`src/rtl/mc14500b_program_loader.sv`:
```
// mc14500b_program_loader: packs a framed byte stream into 12-bit MC14500B program words, holding the CPU in reset while loading.
// Define LOADER_CHECKSUM_EN to require a trailing checksum byte that makes the frame sum to 8'h00.
module mc14500b_program_loader #(
    parameter int WRITE_GAP      = 1,
    parameter int RELEASE_CYCLES = 2
) (
    input  logic        clk,
    input  logic        rst,
    input  logic        load_start,
    input  logic        in_valid,
    input  logic [7:0]  in_data,
    output logic        in_ready,
    output logic        cpu_rst,
    output logic        program_write,
    output logic [11:0] program_cmd,
    output logic        busy,
    output logic        done,
    output logic        error,
    output logic [8:0]  words_loaded
);
    typedef enum logic [3:0] {
        IDLE, LEN, HI, LO, WRITE, GAP,
`ifdef LOADER_CHECKSUM_EN
        CSUM,
`endif
        RELEASE, FAIL
    } state_t;

    state_t     state, next;
    logic [3:0] cnt;
    logic [8:0] n;
    logic [3:0] nib;
    logic       from_frame;
    logic       hs;
`ifdef LOADER_CHECKSUM_EN
    logic [7:0] sum;
    localparam state_t AFTER_LAST = CSUM;
`else
    localparam state_t AFTER_LAST = RELEASE;
`endif

    assign hs            = in_valid & in_ready;
    assign busy          = state != IDLE;
    assign cpu_rst       = state != IDLE;
    assign program_write = state == WRITE;
`ifdef LOADER_CHECKSUM_EN
    assign in_ready      = state == LEN || state == HI || state == LO || state == CSUM;
`else
    assign in_ready      = state == LEN || state == HI || state == LO;
`endif

    always_comb begin
        next = state;
        case (state)
            IDLE:    next = load_start ? LEN : IDLE;
            LEN:     next = hs ? HI : LEN;
            HI:      next = !hs ? HI : (in_data[7:4] != 4'h0) ? FAIL : LO;
            LO:      next = hs ? WRITE : LO;
            WRITE:   next = GAP;
            GAP:     next = (cnt != 4'd1) ? GAP : (words_loaded < n) ? HI : AFTER_LAST;
`ifdef LOADER_CHECKSUM_EN
            CSUM:    next = !hs ? CSUM : (8'(sum + in_data) == 8'h00) ? RELEASE : FAIL;
`endif
            RELEASE: next = (cnt == 4'd1) ? IDLE : RELEASE;
            FAIL:    next = load_start ? LEN : FAIL;
            default: next = IDLE;
        endcase
    end

    // The FSM leaves reset in RELEASE so the CPU sees a clean reset release.
    always_ff @(posedge clk) begin
        if (rst) begin
            state        <= RELEASE;
            cnt          <= 4'(RELEASE_CYCLES);
            n            <= 9'd0;
            nib          <= 4'h0;
            from_frame   <= 1'b0;
            program_cmd  <= 12'h000;
            words_loaded <= 9'd0;
            error        <= 1'b0;
            done         <= 1'b0;
        end else begin
            state <= next;
            if (next == GAP && state != GAP)
                cnt <= 4'(WRITE_GAP);
            else if (next == RELEASE && state != RELEASE)
                cnt <= 4'(RELEASE_CYCLES);
            else
                cnt <= cnt - 4'd1;
            if (next == RELEASE && state != RELEASE)
                from_frame <= 1'b1;
            else if (state == IDLE)
                from_frame <= 1'b0;
            done <= state == RELEASE && next == IDLE && from_frame;
            if ((state == IDLE || state == FAIL) && load_start) begin
                error        <= 1'b0;
                words_loaded <= 9'd0;
            end
            if (state == LEN && hs)
                n <= (in_data == 8'h00) ? 9'd256 : {1'b0, in_data};
            if (state == HI && hs) begin
                nib <= in_data[3:0];
                if (in_data[7:4] != 4'h0)
                    error <= 1'b1;
            end
            if (state == LO && hs)
                program_cmd <= {nib, in_data};
            if (state == WRITE)
                words_loaded <= words_loaded + 9'd1;
`ifdef LOADER_CHECKSUM_EN
            if (state == CSUM && hs && 8'(sum + in_data) != 8'h00)
                error <= 1'b1;
`endif
        end
    end

`ifdef LOADER_CHECKSUM_EN
    always_ff @(posedge clk) begin
        if (rst)
            sum <= 8'h00;
        else if (state == LEN && hs)
            sum <= in_data;
        else if ((state == HI || state == LO) && hs)
            sum <= sum + in_data;
    end
`endif
endmodule

```
`config.mk`:
```
export PLATFORM = ihp-sg13g2
export DESIGN_NAME = mc14500b_program_loader
export DESIGN_NICKNAME = d
export VERILOG_FILES = /design/src/rtl/mc14500b_program_loader.sv
export SDC_FILE = /design/constraint.sdc
export NUM_CORES = 1
export LEC_CHECK = 0
export BUFFER_PORTS_ARGS = -buffer_cell sg13g2_buf_2
export CAP_MARGIN = 5
export CORE_MARGIN = 20
export CORE_UTILIZATION = 38
export DETAILED_ROUTE_END_ITERATION = 7
export MAX_ROUTING_LAYER = Metal4
export PLACE_DENSITY = 0.56
export SYNTH_ARGS = -nofsm -noshare
export SYNTH_HDL_FRONTEND = slang
export SYNTH_SLANG_ARGS = --single-unit
```
`constraint.sdc`:
```
create_clock -name clk -period 1.3 [get_ports clk]
set_input_delay 0.065 -clock clk [delete_from_list [all_inputs] [get_ports clk]]
set_output_delay 0.065 -clock clk [all_outputs]
set_load 0.02 [all_outputs]
```
==> reports/qor.csv <==
metric;value;unit
grt_max_degree;9;
crit_fanout;3;
dp_hpwl;6490;um
viasPerCell;5.37;
ys_types;32;
nets;389;
critPathKind;primary input to flop;
antennaDiodeCount;0;
ios;39;
start_util;0.393;
dp.cells;364;
first_global_vias;2119;
grt_first_pass_wirelength;13300;um
r2r_slack;0.13;ns
yosysTopAreaCell;dfrbpq_1;
seq_area_frac_synth;0.511;
yosys-top-cells-area;dfrbpq_1 51%, a21oi_1 9.9%, nand2_1 9.6%;
yosysWarnings;1;
num_vias;2034;
htreeDepth;3;
leakagePower;365;nW
rows;27;
ys_ff_latch;44;
antenna_found_initial;0;
dr.pass1.iters;4;
clock-sinks;44;
cp_data_arrival_time;1.31;ns
finalCriticalPeriod;1.20;ns
die_w;145;um
fin_tns_setup;0;ns
instances_no_fill;379;
core-area;0.0107;mm^2
portBuffers;38;
fmax;0.836;GHz
cts_buffers;9;
routabilityCongestion;0.644;
die-area;0.0211;mm^2
avgSynthCellArea;15.5;um^2
clkLatencyLatePin;0.23;ns
cts_tree;done;
track_usage;0.0773;
area_growth;21.4;%
overflow;0;
crit_required;1.42;ns
worst_slew_pin_slew;0.303;ns
tap_cells;0;
startpoint_type;primary input;
final_layout_size_suffix_gt1_frac;0.161;
maxCapViolCount;0;
wirelength;8240;um
timing.final.crit_share;0.920;
final_cell_mix;56 x nand2_1, 46 x a21oi_1, 44 x dfrbpq_1, 44 x tiehi, 41 x buf_2;
cts_buffer_depth;2;
setup_viol;0;
ctsRootBufferMaster;buf_4;
clock_skew;0.00394;ns
die_h;145;um
drv_slew;0;
cts_setup_buffers;0;
hold_class;primary input to flop;
synth_top_area_frac;0.511;
layout_commonest_cell;nand2_1;
endpoint_kind;flop;
path_clk_slew;0.04;ns
routedWlPerCell;21.7;um
synth_cells;272;
status;finished, final reports clean;
rsz0062_at_grt;false;
netlist_area;0.00421;mm^2
drt-initial-drc-count;73;
ir_drop;0.00700;V
fanout_violations;0;
max_slew_margin;0.879;
postRouteAntennaNets;0;
drc;0;
power.density;661;mW/mm^2
report.final.hold_viol_count;0;
[registers in the layout, summed over array words and instances, names as in the netlist]
name / cells
program_cmd: 12
n: 9
words_loaded: 9
cnt: 4
nib: 4
state: 3
done: 1
error: 1
from_frame: 1
[path summary, 6_finish.rpt]
kind / from / to / cells past startpoint
setup / recovery: in_data[5] / from_frame / 7
hold / removal: in_data[6] / n[6] / 3
setup reg to reg: state[0] / words_loaded[8] / 7
hold reg to reg: from_frame / done / 2
[where the power goes]
part / internal (W) / total, W / switching (W)
sequential: 0.00200 / 0.00209 / 0.0000916
combinational: 0.000283 / 0.000715 / 0.000432
clock: 0.000264 / 0.000574 / 0.000310
[what timing repair did]
| item | CTS | global route |
|---|---|---|
| gates resized for setup | 0 | 0 |
| endpoints found under the hold margin | 1 | 1 |
| hold buffers | 1 | 1 |
[final cells by class]
class	count	area [um^2]
timing repair buffer	63	566
sequential	44	2160
inverter	8	45.4
clock inverter	4	21.8
tie	44	319
multi-input combinational	207	1880
fill	666	5610
clock buffer	9	131
[metrics by stage]
stage | util | hold slack, ns | cell area (um^2) | worst slack (ns) | power (W)
floorplan | - | 0.171 | 4530 | 0.190 | 0.00266
global placement | 0.459 | 0.204 | 4930 | 0.168 | 0.00283
detailed placement | 0.459 | 0.204 | 4930 | 0.137 | 0.00283
CTS | 0.475 | 0.00235 | 5100 | 0.117 | 0.00342
global route | 0.477 | 0.00258 | 5110 | 0.0124 | 0.00357
finish | 0.477 | 0.0215 | 5110 | 0.104 | 0.00338
[cell usage after synthesis, drive strengths merged]
library cell / n
nand2: 59
a21oi: 47
dfrbpq: 44
nor2: 17
buf: 12
nor3: 11
o21ai: 11
nand2b: 10
nand3: 9
inv: 8
nor2b: 8
nand3b: 5
or2: 5
xnor2: 5
nand4: 4
and2: 3
and3: 3
a221oi: 2
a22oi: 2
and4: 2
nor4: 2
a21o: 1
tiehi: 1
xor2: 1
[metal layers]
layer	vias to the layer above	track usage	wire (um)
Metal3	19	0.0850	3640
Metal2	885	0.145	4500
Metal4	0	0	100
Metal1	1130	-	-
Metal5	-	-	0
[worst max-delay path, stage by stage]
cell and delay (ns):
dlygate4sd3_1 0.37, buf_2 0.09, nor4_1 0.29, o21ai_1 0.13
a221oi_1 0.14, a22oi_1 0.11, a21o_1 0.13
[cells by family (layout without fill, tap and decap cells)]
group           after synthesis  count (layout)  synth area share
compound gates               63              63             0.141
xor+xnor                      6               6            0.0207
buf+inv                      20              84            0.0418
flops                        44              44             0.511
simple gates                138             138             0.283
other cells                   1              44           0.00172
No activity file was read; power rests on OpenSTA's default activity.
